### src/rtl/proc_pkg.sv
// proc_pkg: shared types and constants for the instruction fetch unit.
//   ifu_state_t    fetch FSM states (IDLE/REQ/HOLD/ERR)
//   OPCODE_MSB/LSB opcode field position inside an instruction word
//   BR_OFF_W       width of the PC-relative branch offset field
//   BR_OPCODE_DEF  default opcode value marking a relative branch
//   is_misaligned  true when a PC is not word aligned
package proc_pkg;

  typedef enum logic [1:0] {
    IDLE = 2'd0,
    REQ  = 2'd1,
    HOLD = 2'd2,
    ERR  = 2'd3
  } ifu_state_t;

  localparam int OPCODE_MSB = 31;
  localparam int OPCODE_LSB = 26;
  localparam int BR_OFF_W   = 26;

  localparam logic [5:0] BR_OPCODE_DEF = 6'b000010;

  function automatic logic is_misaligned(input logic [1:0] pc_lsb);
    return (pc_lsb != 2'b00);
  endfunction

endpackage

### src/rtl/ifu_branch_decode.sv
// ifu_branch_decode: combinational relative-branch decode of the instruction
// currently presented to decode.
//   instr_i    in  32  instruction word
//   valid_i    in  1   instruction word is valid
//   pc_src_o   out 1   instruction is a PC-relative branch
//   br_const_o out 32  sign-extended word offset of the branch
// Both outputs are forced to zero while valid_i is low so the PC never sees
// a stale offset.
module ifu_branch_decode
  import proc_pkg::*;
#(
  parameter logic [5:0] BR_OPCODE = BR_OPCODE_DEF
) (
  input  logic [31:0] instr_i,
  input  logic        valid_i,
  output logic        pc_src_o,
  output logic [31:0] br_const_o
);

  // Opcode compare and sign extension of the offset field.
  always_comb begin
    pc_src_o   = 1'b0;
    br_const_o = 32'h0000_0000;
    if (valid_i) begin
      pc_src_o   = (instr_i[OPCODE_MSB:OPCODE_LSB] == BR_OPCODE);
      br_const_o = {{(32-BR_OFF_W){instr_i[BR_OFF_W-1]}}, instr_i[BR_OFF_W-1:0]};
    end else begin
      pc_src_o   = 1'b0;
      br_const_o = 32'h0000_0000;
    end
  end

endmodule

### src/rtl/instr_fetch_unit.sv
// instr_fetch_unit: fetches the instruction at each new PC over an imem
// req/ack handshake and hands it to decode with valid/ready. Also reports
// relative branches (pcSrc/pc_const) back to the program counter and holds
// the PC via fetch_stall while a fetch is outstanding.
//
// Ports:
//   CLK, RESET        clock, asynchronous active-low reset
//   pc_in, pc_valid   new PC; taken only while fetch_stall is low
//   imem_req/addr     memory request, held (address stable) until imem_ack
//   imem_ack/rdata    memory response, data valid with ack
//   instr_out/pc      instruction and its address, valid with instr_valid
//   instr_ready       decode accepts the instruction
//   pcSrc, pc_const   relative-branch flag and word offset (the offset port
//                     cannot be called "const", which is a reserved word)
//   fetch_stall       PC must hold
//   fetch_err         sticky: misaligned PC or memory timeout; cleared by RESET
//
// Build option IFETCH_SKID_EN: adds a one-entry skid buffer so the next fetch
// can run in the background while an instruction waits in HOLD.
module instr_fetch_unit
  import proc_pkg::*;
#(
  parameter int         ADDR_W    = 32,
  parameter int         DATA_W    = 32,
  parameter logic [5:0] BR_OPCODE = BR_OPCODE_DEF,
  parameter int         TIMEOUT   = 16
) (
  input  logic              CLK,
  input  logic              RESET,
  input  logic [ADDR_W-1:0] pc_in,
  input  logic              pc_valid,
  output logic              imem_req,
  output logic [ADDR_W-1:0] imem_addr,
  input  logic              imem_ack,
  input  logic [DATA_W-1:0] imem_rdata,
  output logic [DATA_W-1:0] instr_out,
  output logic [ADDR_W-1:0] instr_pc,
  output logic              instr_valid,
  input  logic              instr_ready,
  output logic              pcSrc,
  output logic [31:0]       pc_const,
  output logic              fetch_stall,
  output logic              fetch_err
);

  localparam int CNT_W = $clog2(TIMEOUT);
  localparam logic [CNT_W-1:0] TO_LAST = CNT_W'(TIMEOUT - 1);

  ifu_state_t        state_q, state_d;
  logic [ADDR_W-1:0] addr_q, addr_d;
  logic [DATA_W-1:0] instr_q, instr_d;
  logic [ADDR_W-1:0] ipc_q, ipc_d;
  logic [CNT_W-1:0]  cnt_q, cnt_d;
  logic              pc_go_s;
  logic              accept_s;

`ifdef IFETCH_SKID_EN
  // bg_busy: a request issued from HOLD is outstanding; it reserves the skid
  logic              bg_busy_q, bg_busy_d;
  logic              skid_vld_q, skid_vld_d;
  logic [DATA_W-1:0] skid_q, skid_d;
  logic [ADDR_W-1:0] skid_pc_q, skid_pc_d;
`endif

  assign instr_valid = (state_q == HOLD);
  assign fetch_err   = (state_q == ERR);
  assign imem_addr   = addr_q;
  assign instr_out   = instr_q;
  assign instr_pc    = ipc_q;
  assign pc_go_s     = pc_valid & ~fetch_stall;
  assign accept_s    = instr_valid & instr_ready;

`ifdef IFETCH_SKID_EN
  assign imem_req = (state_q == REQ) | bg_busy_q;
`else
  assign imem_req = (state_q == REQ);
`endif

  ifu_branch_decode #(
    .BR_OPCODE (BR_OPCODE)
  ) u_br_dec (
    .instr_i    (instr_q[31:0]),
    .valid_i    (instr_valid),
    .pc_src_o   (pcSrc),
    .br_const_o (pc_const)
  );

  // Stall decision: only IDLE (and, with the skid, an unblocked HOLD) lets the PC move.
  always_comb begin
    fetch_stall = 1'b1;
    case (state_q)
      IDLE:    fetch_stall = 1'b0;
`ifdef IFETCH_SKID_EN
      // no background fetch past a branch, nor with the skid already claimed
      HOLD:    fetch_stall = skid_vld_q | bg_busy_q | pcSrc;
`else
      HOLD:    fetch_stall = 1'b1;
`endif
      default: fetch_stall = 1'b1;
    endcase
  end

  // Next-state logic for the fetch FSM, timeout counter and skid buffer.
  always_comb begin
    state_d = state_q;
    addr_d  = addr_q;
    instr_d = instr_q;
    ipc_d   = ipc_q;
    cnt_d   = cnt_q;
`ifdef IFETCH_SKID_EN
    bg_busy_d  = bg_busy_q;
    skid_vld_d = skid_vld_q;
    skid_d     = skid_q;
    skid_pc_d  = skid_pc_q;
`endif
    case (state_q)
      IDLE: begin
        if (pc_go_s) begin
          addr_d  = pc_in;
          cnt_d   = '0;
          state_d = is_misaligned(pc_in[1:0]) ? ERR : REQ;
        end else begin
          state_d = IDLE;
        end
      end
      REQ: begin
        if (imem_ack) begin
          instr_d = imem_rdata;
          ipc_d   = addr_q;
          state_d = HOLD;
        end else if (cnt_q == TO_LAST) begin
          state_d = ERR;
        end else begin
          cnt_d = cnt_q + CNT_W'(1);
        end
      end
      HOLD: begin
`ifdef IFETCH_SKID_EN
        if (bg_busy_q && !imem_ack && (cnt_q == TO_LAST)) begin
          bg_busy_d = 1'b0;
          state_d   = ERR;
        end else if (accept_s) begin
          if (skid_vld_q) begin
            // promote the buffered word; it appears on the cycle after the handshake
            instr_d    = skid_q;
            ipc_d      = skid_pc_q;
            skid_vld_d = 1'b0;
          end else if (bg_busy_q && imem_ack) begin
            instr_d   = imem_rdata;
            ipc_d     = addr_q;
            bg_busy_d = 1'b0;
          end else if (bg_busy_q) begin
            // background request still pending: it becomes the foreground one
            bg_busy_d = 1'b0;
            cnt_d     = cnt_q + CNT_W'(1);
            state_d   = REQ;
          end else if (pc_go_s) begin
            addr_d  = pc_in;
            cnt_d   = '0;
            state_d = is_misaligned(pc_in[1:0]) ? ERR : REQ;
          end else begin
            state_d = IDLE;
          end
        end else if (bg_busy_q && imem_ack) begin
          skid_d     = imem_rdata;
          skid_pc_d  = addr_q;
          skid_vld_d = 1'b1;
          bg_busy_d  = 1'b0;
        end else if (bg_busy_q) begin
          cnt_d = cnt_q + CNT_W'(1);
        end else if (pc_go_s) begin
          addr_d = pc_in;
          cnt_d  = '0;
          if (is_misaligned(pc_in[1:0])) begin
            state_d = ERR;
          end else begin
            bg_busy_d = 1'b1;
          end
        end else begin
          state_d = HOLD;
        end
`else
        if (accept_s) begin
          state_d = IDLE;
        end else begin
          state_d = HOLD;
        end
`endif
      end
      ERR:     state_d = ERR;
      default: state_d = ERR;
    endcase
  end

  // State and datapath registers.
  always_ff @(posedge CLK or negedge RESET) begin
    if (!RESET) begin
      state_q <= IDLE;
      addr_q  <= '0;
      instr_q <= '0;
      ipc_q   <= '0;
      cnt_q   <= '0;
    end else begin
      state_q <= state_d;
      addr_q  <= addr_d;
      instr_q <= instr_d;
      ipc_q   <= ipc_d;
      cnt_q   <= cnt_d;
    end
  end

`ifdef IFETCH_SKID_EN
  // Skid buffer and background-request registers.
  always_ff @(posedge CLK or negedge RESET) begin
    if (!RESET) begin
      bg_busy_q  <= 1'b0;
      skid_vld_q <= 1'b0;
      skid_q     <= '0;
      skid_pc_q  <= '0;
    end else begin
      bg_busy_q  <= bg_busy_d;
      skid_vld_q <= skid_vld_d;
      skid_q     <= skid_d;
      skid_pc_q  <= skid_pc_d;
    end
  end
`endif

endmodule

### config.mk
export PLATFORM = asap7
export DESIGN_NAME = instr_fetch_unit
export DESIGN_NICKNAME = d
export VERILOG_FILES = /design/src/rtl/proc_pkg.sv /design/src/rtl/ifu_branch_decode.sv /design/src/rtl/instr_fetch_unit.sv
export SDC_FILE = /design/constraint.sdc
export NUM_CORES = 1
export LEC_CHECK = 0
export BUFFER_PORTS_ARGS = -buffer_cell BUFx3_ASAP7_75t_R
export CORE_MARGIN = 2.5
export CORE_UTILIZATION = 57
export CORNER = BC
export CTS_BUF_LIST = BUFx4_ASAP7_75t_R
export CTS_CLUSTER_DIAMETER = 10
export DETAILED_ROUTE_END_ITERATION = 8
export GPL_ROUTABILITY_DRIVEN = 0
export PLACE_DENSITY = 0.94
export SLEW_MARGIN = 20
export SYNTH_ARGS = -nofsm -noshare
export SYNTH_HDL_FRONTEND = slang
export SYNTH_SLANG_ARGS = --single-unit
### constraint.sdc
# times in ps, capacitances in fF
create_clock -name CLK -period 360 [get_ports CLK]
set_input_delay 36 -clock CLK [delete_from_list [all_inputs] [get_ports CLK]]
set_output_delay 36 -clock CLK [all_outputs]
set_load 10 [all_outputs]
# After elaboration in Yosys (flattened, before gate mapping)
# Index checks and enable logic that the tools add are counted.
word_totals:
  regBits: 102
  input_bits: 69
  output_inout_bits: 133
  wordCells: 36
op_classes:
  addsub: 1
  n_eq_ne: 9
  muxes: 13
  bitwise: 2
  n_reduce_logical: 6
op_table:
  columns: ["operator", "count"]
  rows:
  - ["$mux W32", 1]
  - ["$mux W4", 3]
  - ["$mux W2", 5]
  - ["$pmux W2 S4", 1]
  - ["$pmux W4 S2", 1]
  - ["$eq A6 B2 Y1 const B", 1]
  - ["$ne A2 B2 Y1 const B", 3]
  - ["$add A4 B1 Y4 const B", 1]
  - ["$eq A2 B2 Y1 const B", 2]
  - ["$eq A4 B4 Y1 const B", 1]
  - ["$reduce_and A2 Y1", 2]
  - ["$reduce_and A4 Y1", 1]
  - ["$reduce_bool A2 Y1", 2]
  - ["$ne A3 B1 Y1 const B", 1]
  - ["$and A1 B1 Y1", 2]
  - ["$eq A2 B1 Y1 const B", 1]
  - ["$logic_not A2 Y1", 1]
  - ["$mux W1", 2]

# Logic depth before layout (Yosys ltp)
# Gate-level depths: netlist of run 1.
depth:
  ltp_word: 4
  depth_mapped: 6
  mapped_depth_nobuf: 3

# Cells and area by module
# A second synthesis of run 1 with hierarchy kept.
hier_totals:
  hier_cells: 504
  hier_area_um2: 74.271
modules_own_cells:
  columns: ["module", "instances", "cells_per_inst", "area_per_inst_um2", "seq_area_each_um2"]
  rows:
  - ["instr_fetch_unit", 1, 465, 69.211, 38.666]
  - ["ifu_branch_decode", 1, 39, 5.059, 0.000]

# Worst setup path before layout of run 1
# OpenSTA, ideal clock, no wires.
synth_path:
  kind: "register to output"
  startpoint: "reg instr_q[25], in the netlist instr_out[25]"
  endpoint: "out pc_const[26]"
  t_arrival_ps: 171.7
  t_required_ps: 324.0
  slack_ps: 152.3
  stages_incl_launch_ff: 4
  path_buffers: 1
  path_cell_list: "DFFASRHQNx1 > INVx1 > AND3x1 > BUFx2"
synth_between:
  elab_chain_len: 1
synth_rtl:
  columns: ["element", "line", "text"]
  rows:
  - ["start, declared", "instr_fetch_unit.sv:51", "logic [DATA_W-1:0] instr_q, instr_d;"]
  - ["start signal, assigned", "instr_fetch_unit.sv:206", "instr_q <= instr_d;"]
  - ["$mux W32", "ifu_branch_decode.sv:24", "if (valid_i) begin"]
  - ["end, declared", "instr_fetch_unit.sv:41", "output logic [31:0] pc_const,"]
# No other way between the ends.

# Worst setup path after layout of run 1
layout_path:
  startpoint: "reg state_q[1]"
  endpoint: "reg addr_q[29], in the netlist imem_addr[29]"
layout_between:
  elab_chain_len: 3
layout_rtl:
  columns: ["element", "line", "text"]
  rows:
  - ["start, declared", "instr_fetch_unit.sv:49", "ifu_state_t state_q, state_d;"]
  - ["start signal, assigned", "instr_fetch_unit.sv:204", "state_q <= state_d;"]
  - ["$logic_not A2 Y1 *", "instr_fetch_unit.sv:91, instr_fetch_unit.sv:116", null]
  - ["$and A1 B1 Y1", "instr_fetch_unit.sv:70", "assign pc_go_s = pc_valid & ~fetch_stall;"]
  - ["$reduce_and A2 Y1 (no source line) *", null, null]
  - ["end signal, assigned", "instr_fetch_unit.sv:205", "addr_q <= addr_d;"]
  - ["end, declared", "instr_fetch_unit.sv:50", "logic [ADDR_W-1:0] addr_q, addr_d;"]
# Mark *: on every way between the ends. The rest lies on a longest branch, timed or not.
# A chain may end at the register's enable or synchronous reset.

==> flow_summary.ini, run 1 <==
[floorplanning]
start_util = 0.5995
row_count = 40
core_area_sq_um = 120.7
dieHeight_microns = 16.27
die-area_sq_um = 264.6
io_pins = 202
die_x_microns = 16.27

[synthesis]
synth_top_area_cell = DFFASRHQNx1
synth_ff_type = DFFASRHQNx1
yosys_warnings = 1
synth.distinct_cells = 25
postSynthAreaPerCell_sq_um = 0.1433
synth_area_sq_um = 72.38
ys_seq_area_frac = 0.5342
async_reset_ff_frac = 1.000
synth_common_cells = DFFASRHQNx1, INVx1, AND4x1, AO21x1, NOR2x1
ys_ff_latch = 102
synth_area_leaders = DFFASRHQNx1, AND4x1, AO21x1, INVx1, AOI21x1
netlist_instances = 505
synth_top_area_frac = 0.5342

[detailed_routing]
dr.pass1.iters = 4
drtIter0Drc = 178
drc = 0
wirelength_microns = 2073
ant_nets = 0
routedWlPerCell_microns = 2.316
vias = 5975
vias_per_cell = 6.676

[clocking]
cts_sinks = 102
cts_tree = done
insertion_delay_ps = 50
clkSlewWorstSetupHoldPaths_ps = 21
cts_buffers = 9
cts.path.max_buffers = 2
h-tree-depth = 3
clock-root-buffer = BUFx4
postCtsSetupRepairBufs = 0

[critical_path]
crit_type = flip-flop to flip-flop
rr_worst_depth = 4
arrival_ps = 312
r2r-end = imem_addr[29]
cp_max_fo = 78
cp.required_ps = 405
start_kind = flip-flop
end_kind = flip-flop
crit_start = state_q[1]
rrSetupSlack_ps = 93
r2r-start = state_q[1]

[finish]
fin_util = 0.8052
layout-drive-gt1-share = 0.3387
antenna_cells = 0
area_growth_pct = 34.31
fillerInstances = 555
num-nets-final = 879

[power]
cellPowerDensity_mw_per_mm2 = 6154
power.leakage_nw = 63.30
ir_drop_uv = 3710

[worst_hold_path]
hp-start = instr_ready
hold_end = state_q[1]
min_path_cells = 3
hold_class = input port to flip-flop

[status]
outcome = finished, final reports clean

[timing]
hold_viol = 0
finalCritPeriodShare = 0.7419
setup-tns-final_ps = 0
max_freq_ghz = 3.744
fin_skew_ps = 3.906
worst_pin_slew_ps = 169.7
relSlewSlack = 0.4695
grt_setup_unrepaired = no
setup_viol = 0
final_max_slew_viol_count = 0
min_period_ps = 267.1

[grt]
grt_pass1_vias = 5489
overflow = 0
grt_use_total = 0.09238
grt_pass1_wl_microns = 3106
grt_max_degree = 79

[placement]
io_buffers = 201
detailed_place_hpwl_microns = 1543

[job]
maxCapViolCount = 0
[per-layer routing]
metal | wire length (microns) | global-route usage | share of wire
M7 | 0 | 0 | 0
M6 | 0 | 0 | 0
M5 | 174 | 0.04868 | 0.084
M4 | 354 | 0.05854 | 0.17
M3 | 914 | 0.1697 | 0.44
M2 | 629 | 0.1814 | 0.30
[final cells by class]
class	instances	area, sq um	share of cell area
tie	102	4.461	0.04590
sequential	102	38.67	0.3978
tap	80	2.333	0.02400
inverter	104	4.578	0.04710
clock inverter	7	0.7873	0.008100
multi-input combinational	248	24.19	0.2488
timing repair buffer	243	21.27	0.2188
clock buffer	9	0.9185	0.009450
[worst max-delay path: stages, from the launching register on]
cell and delay [ps]:
DFFASRHQNx1 48, BUFx3 64, AND3x4 63, NOR2x1 19
AO21x1 19
[registers in the layout (all words and copies together), names as in the netlist]
register,count
state_q,2
imem_addr,32
instr_pc,32
cnt_q,4
instr_out,32
[cells in the final DEF (no fill, tap or decap)]
cell / synthesis / final
BUFx6f: 7 / 1
OR2x2: 1 / 1
INVx1: 102 / 102
AND4x1: 66 / 66
AO32x1: 1 / 1
OR4x1: 1 / 1
OR3x2: 0 / 1
CKINVDCx5p33: 0 / 1
AND2x2: 3 / 3
INVx3: 0 / 2
INVx2: 2 / 3
AND3x1: 26 / 26
AOI21x1: 34 / 34
BUFx2: 29 / 35
BUFx16f: 0 / 2
INVx4: 0 / 3
NAND2x1: 1 / 1
AND3x4: 1 / 1
OA21x2: 1 / 1
OA22x2: 2 / 2
DFFASRHQNx1: 102 / 102
BUFx3: 10 / 205
OAI21x1: 2 / 2
OR3x1: 2 / 1
NOR2x1: 36 / 36
BUFx4: 0 / 9
TIEHIx1: 1 / 102
AO21x1: 65 / 65
OA211x2: 6 / 6
[repair_timing]
| item | CTS | global route |
|---|---|---|
| resized for setup | 0 | 0 |
| endpoints found under the hold margin | 51 | 3 |
| hold buffers | 34 | 1 |
[through the flow]
stage	hold WS [ps]	setup WS [ps]	total power, mW	area (sq um)	std cells
floorplan	19.10	152.3	0.3418	76.79	606
detailed placement	32.18	119.5	0.3752	92.95	844
global route	2.160	87.10	0.6138	97.20	895
global placement	39.19	126.6	0.3728	92.31	842
finish	3.953	92.91	0.5982	97.20	895
CTS	0.9438	93.68	0.5953	97.13	894
[power breakdown]
group	switching (mW)	internal, mW
clock	0.152	0.0723
combinational	0.0308	0.0276
sequential	0	0.316
[logic make-up after synthesis]
kind of cell	synth area share
other	0.0006044
AOI/OAI and AO/OA	0.1533
and+or+nand+nor	0.1807
buffers and inverters	0.1311
DFF	0.5342
[worst max-delay path by stage]
stage	endpoint	slack (ps)	cells past startpoint
final	imem_addr[29]	93	4
after global routing	pcSrc	87	4
after detailed placement	imem_addr[25]	119	4
after global placement	imem_addr[23]	127	4
after floorplan	pc_const[26]	152	3
after CTS	pcSrc	94	4
Power figures use the tool's default switching activity.
==> run 2: changes to the inputs <==
--- a/config.mk
+++ b/config.mk
@@ -7,13 +7,13 @@
 export LEC_CHECK = 0
 export BUFFER_PORTS_ARGS = -buffer_cell BUFx3_ASAP7_75t_R
 export CORE_MARGIN = 2.5
-export CORE_UTILIZATION = 57
+export CORE_UTILIZATION = 53
 export CORNER = BC
 export CTS_BUF_LIST = BUFx4_ASAP7_75t_R
 export CTS_CLUSTER_DIAMETER = 10
 export DETAILED_ROUTE_END_ITERATION = 8
 export GPL_ROUTABILITY_DRIVEN = 0
-export PLACE_DENSITY = 0.94
+export PLACE_DENSITY = 0.89
 export SLEW_MARGIN = 20
 export SYNTH_ARGS = -nofsm -noshare
 export SYNTH_HDL_FRONTEND = slang
==> constraint.sdc (replaced) <==
# times in ps, capacitances in fF
create_clock -name CLK -period 250 [get_ports CLK]
set_input_delay 25 -clock CLK [delete_from_list [all_inputs] [get_ports CLK]]
set_output_delay 25 -clock CLK [all_outputs]
set_load 10 [all_outputs]
==> run 2 against run 1 <==
Against the previous run:
- non-clock buffer count is 72 higher
- die area up 5.2%
- via count up 4.8%
- register-to-register slack got worse by 51 ps
- combinational power increased by 79%
- critical endpoint is now imem_req
- largest power group unchanged
==> flow_summary.ini, run 2 (synthesis gave the netlist of run 1 again) <==
[status]
outcome = finished, final reports clean

[floorplanning]
start_util = 0.5497
die-area_sq_um = 278.4
io_pins = 202
dieHeight_microns = 16.69
core_area_sq_um = 131.7
die_x_microns = 16.69
row_count = 42

[clocking]
cts_buffers = 9
insertion_delay_ps = 48
clock-root-buffer = BUFx4
cts_tree = done
clkSlewWorstSetupHoldPaths_ps = 20
cts_sinks = 102
cts_resized = 0
h-tree-depth = 3
cts.path.max_buffers = 2

[critical_path]
start_kind = flip-flop
cp.required_ps = 225
cp_max_fo = 29
cp_cell_sequence = INVx2, AND2x2, BUFx3
crit_type = flip-flop to output port
cpMaxStageDelayCell = DFFASRHQNx1
end_kind = output port
critPathMaxStageDelay_ps = 67
rrSetupSlack_ps = 42
arrival_ps = 213

[timing]
grt_setup_unrepaired = no
setup_viol = 0
max_freq_ghz = 4.207
setup-tns-final_ps = 0
layout_setup_ws_ps = 12.28
min_period_ps = 237.7
worst_pin_slew_ps = 119.7
final_max_slew_viol_count = 0
relSlewSlack = 0.6260
hold_viol = 0
finalCritPeriodShare = 0.9509
fin_skew_ps = 2.511

[finish]
seqCellArea_sq_um = 38.67
num-nets-final = 951
final_cell_mix = BUFx3, INVx1, DFFASRHQNx1, TIEHIx1, BUFx2
multi_input_area_sq_um = 24.19
fin_cells = 970
fin_area_sq_um = 102.1
fillerInstances = 580
area_growth_pct = 41.06
layout-drive-gt1-share = 0.3916
antenna_cells = 0
layout_commonest_cell = BUFx3

[placement]
placed_area_sq_um = 93.47
io_buffers = 201
dp.cells = 856
dp_slack_ps = 48.51
detailed_place_hpwl_microns = 1609

[detailed_routing]
vias = 6264
routedWlPerCell_microns = 2.233
drtIter0Drc = 273
wirelength_microns = 2166
dr.pass1.iters = 4
drc = 0
ant_nets = 0
vias_per_cell = 6.458

[power]
power.leakage_nw = 66.78
power.total_uw = 871.0
cellPowerDensity_mw_per_mm2 = 8532
ir_drop_uv = 3987

[grt]
grt_use_total = 0.09285
grt_max_degree = 50
grt_pass1_vias = 5869
overflow = 0
grt_pass1_wl_microns = 3313

[job]
maxCapViolCount = 0

[worst_hold_path]
hold_class = input port to flip-flop
-- run 2: timing repair --
action,in CTS,in global routing
setup buffers,0,0
hold buffers,98,1
endpoints found under the hold margin,111,7
-- run 2: metal layers --
metal,part of all wire,wire [microns],up-vias,track usage
M4,0.18,400,112,0.05827
M1,-,-,2298,-
M5,0.057,123,0,0.03630
M3,0.46,1004,580,0.1770
M7,0,0,-,0
M2,0.29,637,3274,0.1865
M6,0,0,0,0
-- run 2: through the flow --
step,util,hold WS (ps)
finish,0.7754,6.463
global route,0.7754,3.558
CTS,0.7749,1.105
detailed placement,0.7100,39.08
global placement,0.7100,38.89
floorplan,-,8.097
-- run 2: worst max-delay path: cells and delay by family, from the launching register on --
family | cells | cell delay, ps
DFF | 1 | 67
and+or+nand+nor | 1 | 26
buffers and inverters | 2 | 69
-- run 2: worst paths after layout --
path,start,endpoint,depth (start not counted)
min in group asynchronous,RESET,instr_out[29],3
min reg2reg,instr_pc[11],instr_pc[11],1
max,state_q[0],imem_req,3
max in group asynchronous,RESET,imem_addr[7],4
max reg2reg,state_q[0],instr_out[4],4
min,instr_ready,state_q[1],4
-- run 2: area by class of cell --
type / count / area share
Clock inverter: 3 / 0.001714
Sequential cell: 102 / 0.3787
Timing Repair Buffer: 315 / 0.2581
Inverter: 104 / 0.04484
Clock buffer: 12 / 0.01200
Tap cell: 84 / 0.02399
Multi-Input combinational cell: 248 / 0.2369
Tie cell: 102 / 0.04370
-- run 2: report_power, final --
| part | internal, mW | switching (mW) |
|---|---|---|
| combinational | 0.0538 | 0.0515 |
| clock | 0.119 | 0.192 |
| sequential | 0.455 | 0 |
==> run 3: changes to the inputs <==
==> constraint.sdc (replaced) <==
# times in ps, capacitances in fF
create_clock -name CLK -period 250 [get_ports CLK]
set_input_delay 50 -clock CLK [delete_from_list [all_inputs] [get_ports CLK]]
set_output_delay 50 -clock CLK [all_outputs]
set_load 10 [all_outputs]
==> run 3 against run 2 <==
Against the previous run:
- clock power is essentially flat
- utilization fell by 4.7 points
- clock skew is 0.71 ps higher
==> flow_summary.ini, run 3 (synthesis gave the netlist of run 1 again) <==
[placement]
io_buffers = 201
detailed_place_hpwl_microns = 1581
dp.cells = 857

[timing]
relSlewSlack = 0.5727
min_period_ps = 242.8
max_freq_ghz = 4.118
setup-tns-final_ps = 0
worst_pin_slew_ps = 136.7
finalCritPeriodShare = 0.9713
final_max_slew_viol_count = 0
hold_viol = 0
setup_viol = 0
fin_skew_ps = 3.219

[clocking]
cts.path.max_buffers = 2
clkSlewWorstSetupHoldPaths_ps = 22
insertion_delay_ps = 49
cts_hold_buf = 0
cts_sinks = 102
cts_tree = done
cts_buffers = 9
clock-root-buffer = BUFx4
h-tree-depth = 3

[detailed_routing]
vias_per_cell = 6.515
wl_m2_microns = 623
dr_wl_m3_microns = 870
dr.pass1.iters = 4
wirelength_microns = 1981
routedWlPerCell_microns = 2.254
ant_nets = 0
drtIter0Drc = 196
drc = 0
vias = 5727
m4_wirelength_microns = 355

[floorplanning]
row_count = 42
dieHeight_microns = 16.69
start_util = 0.5497
die_x_microns = 16.69
core_area_sq_um = 131.7
die-area_sq_um = 278.4
io_pins = 202

[critical_path]
arrival_ps = 193
rrSetupSlack_ps = 30
cp_max_fo = 13
crit_type = flip-flop to output port
end_kind = output port
cp.required_ps = 200
start_kind = flip-flop

[status]
outcome = finished, final reports clean

[grt]
grt_max_degree = 79
grt_use_total = 0.08348
grt_pass1_wl_microns = 2946
overflow = 0
grt_pass1_vias = 5212

[finish]
layout-drive-gt1-share = 0.3220
final_cell_mix = BUFx3, INVx1, DFFASRHQNx1, TIEHIx1, AND4x1
layout_commonest_cell = BUFx3
num-nets-final = 859
antenna_cells = 0
fin_cells = 879
area_growth_pct = 32.49

[worst_hold_path]
hold_class = input port to flip-flop

[power]
ir_drop_uv = 3760
power.total_uw = 835.6
power.leakage_nw = 64.10
cellPowerDensity_mw_per_mm2 = 8714

[job]
maxCapViolCount = 0
[run 3: final timing paths]
| check | start | end | cells after the start |
|---|---|---|---|
| hold / removal | pc_in[13] | imem_addr[13] | 2 |
| min in group asynchronous | RESET | instr_out[2] | 1 |
| hold reg to reg | instr_pc[0] | instr_pc[0] | 1 |
| setup reg to reg | state_q[1] | imem_addr[25] | 5 |
| setup / recovery | state_q[1] | pc_const[16] | 4 |
| max in group asynchronous | RESET | state_q[0] | 2 |
[run 3: metal layers]
layer	track usage	vias up
M1	-	2115
M2	0.1657	3026
M3	0.1500	468
M4	0.06287	112
M5	0.03615	4
M6	0	2
M7	0	-
[run 3: what timing repair did]
| item | CTS | global route |
|---|---|---|
| setup endpoints to repair | 4 | 16 |
| setup buffers | 2 | 4 |
| cloned | 0 | 0 |
| resized for setup | 2 | 4 |
| hold endpoints to repair | 0 | 0 |
| pin swaps | 0 | 1 |
[run 3: layout make-up]
cell class	instances	area, sq um
fillers	664	35.76
repair buffers	223	20.00
tie cells	102	4.461
inverters	104	4.607
clock buffers	10	1.021
clock inverters	6	0.4374
well taps	84	2.449
flip-flops and latches	102	38.67
multi-input cells	248	24.25
[run 3: critical path, cell delays in order (launching register included)]
cell and delay, ps:
DFFASRHQNx1 53, INVx3 19, BUFx3 25, AND3x1 21
BUFx3 21
[run 3: per-stage QoR]
stage          worst slack (ps)  instance area [sq um]    util  hold WS [ps]
2_1_floorplan             28.30                  76.79       -         33.10
3_3_place_gp              48.30                  93.73  0.7120         39.25
3_5_place_dp              46.23                  93.73  0.7120         39.40
4_1_cts                   2.079                  95.40  0.7246         8.251
5_1_grt                  -1.668                  95.89  0.7284         6.507
6_report                  7.164                  95.89  0.7284         10.04
[run 3: power by group]
part / switching (mW) / internal [mW] / leakage, nW
Sequential: 0 / 0.455 / 12.2
Clock: 0.203 / 0.108 / 1.05
Combinational: 0.0404 / 0.0290 / 50.8
Total: 0.243 / 0.592 / 64.1
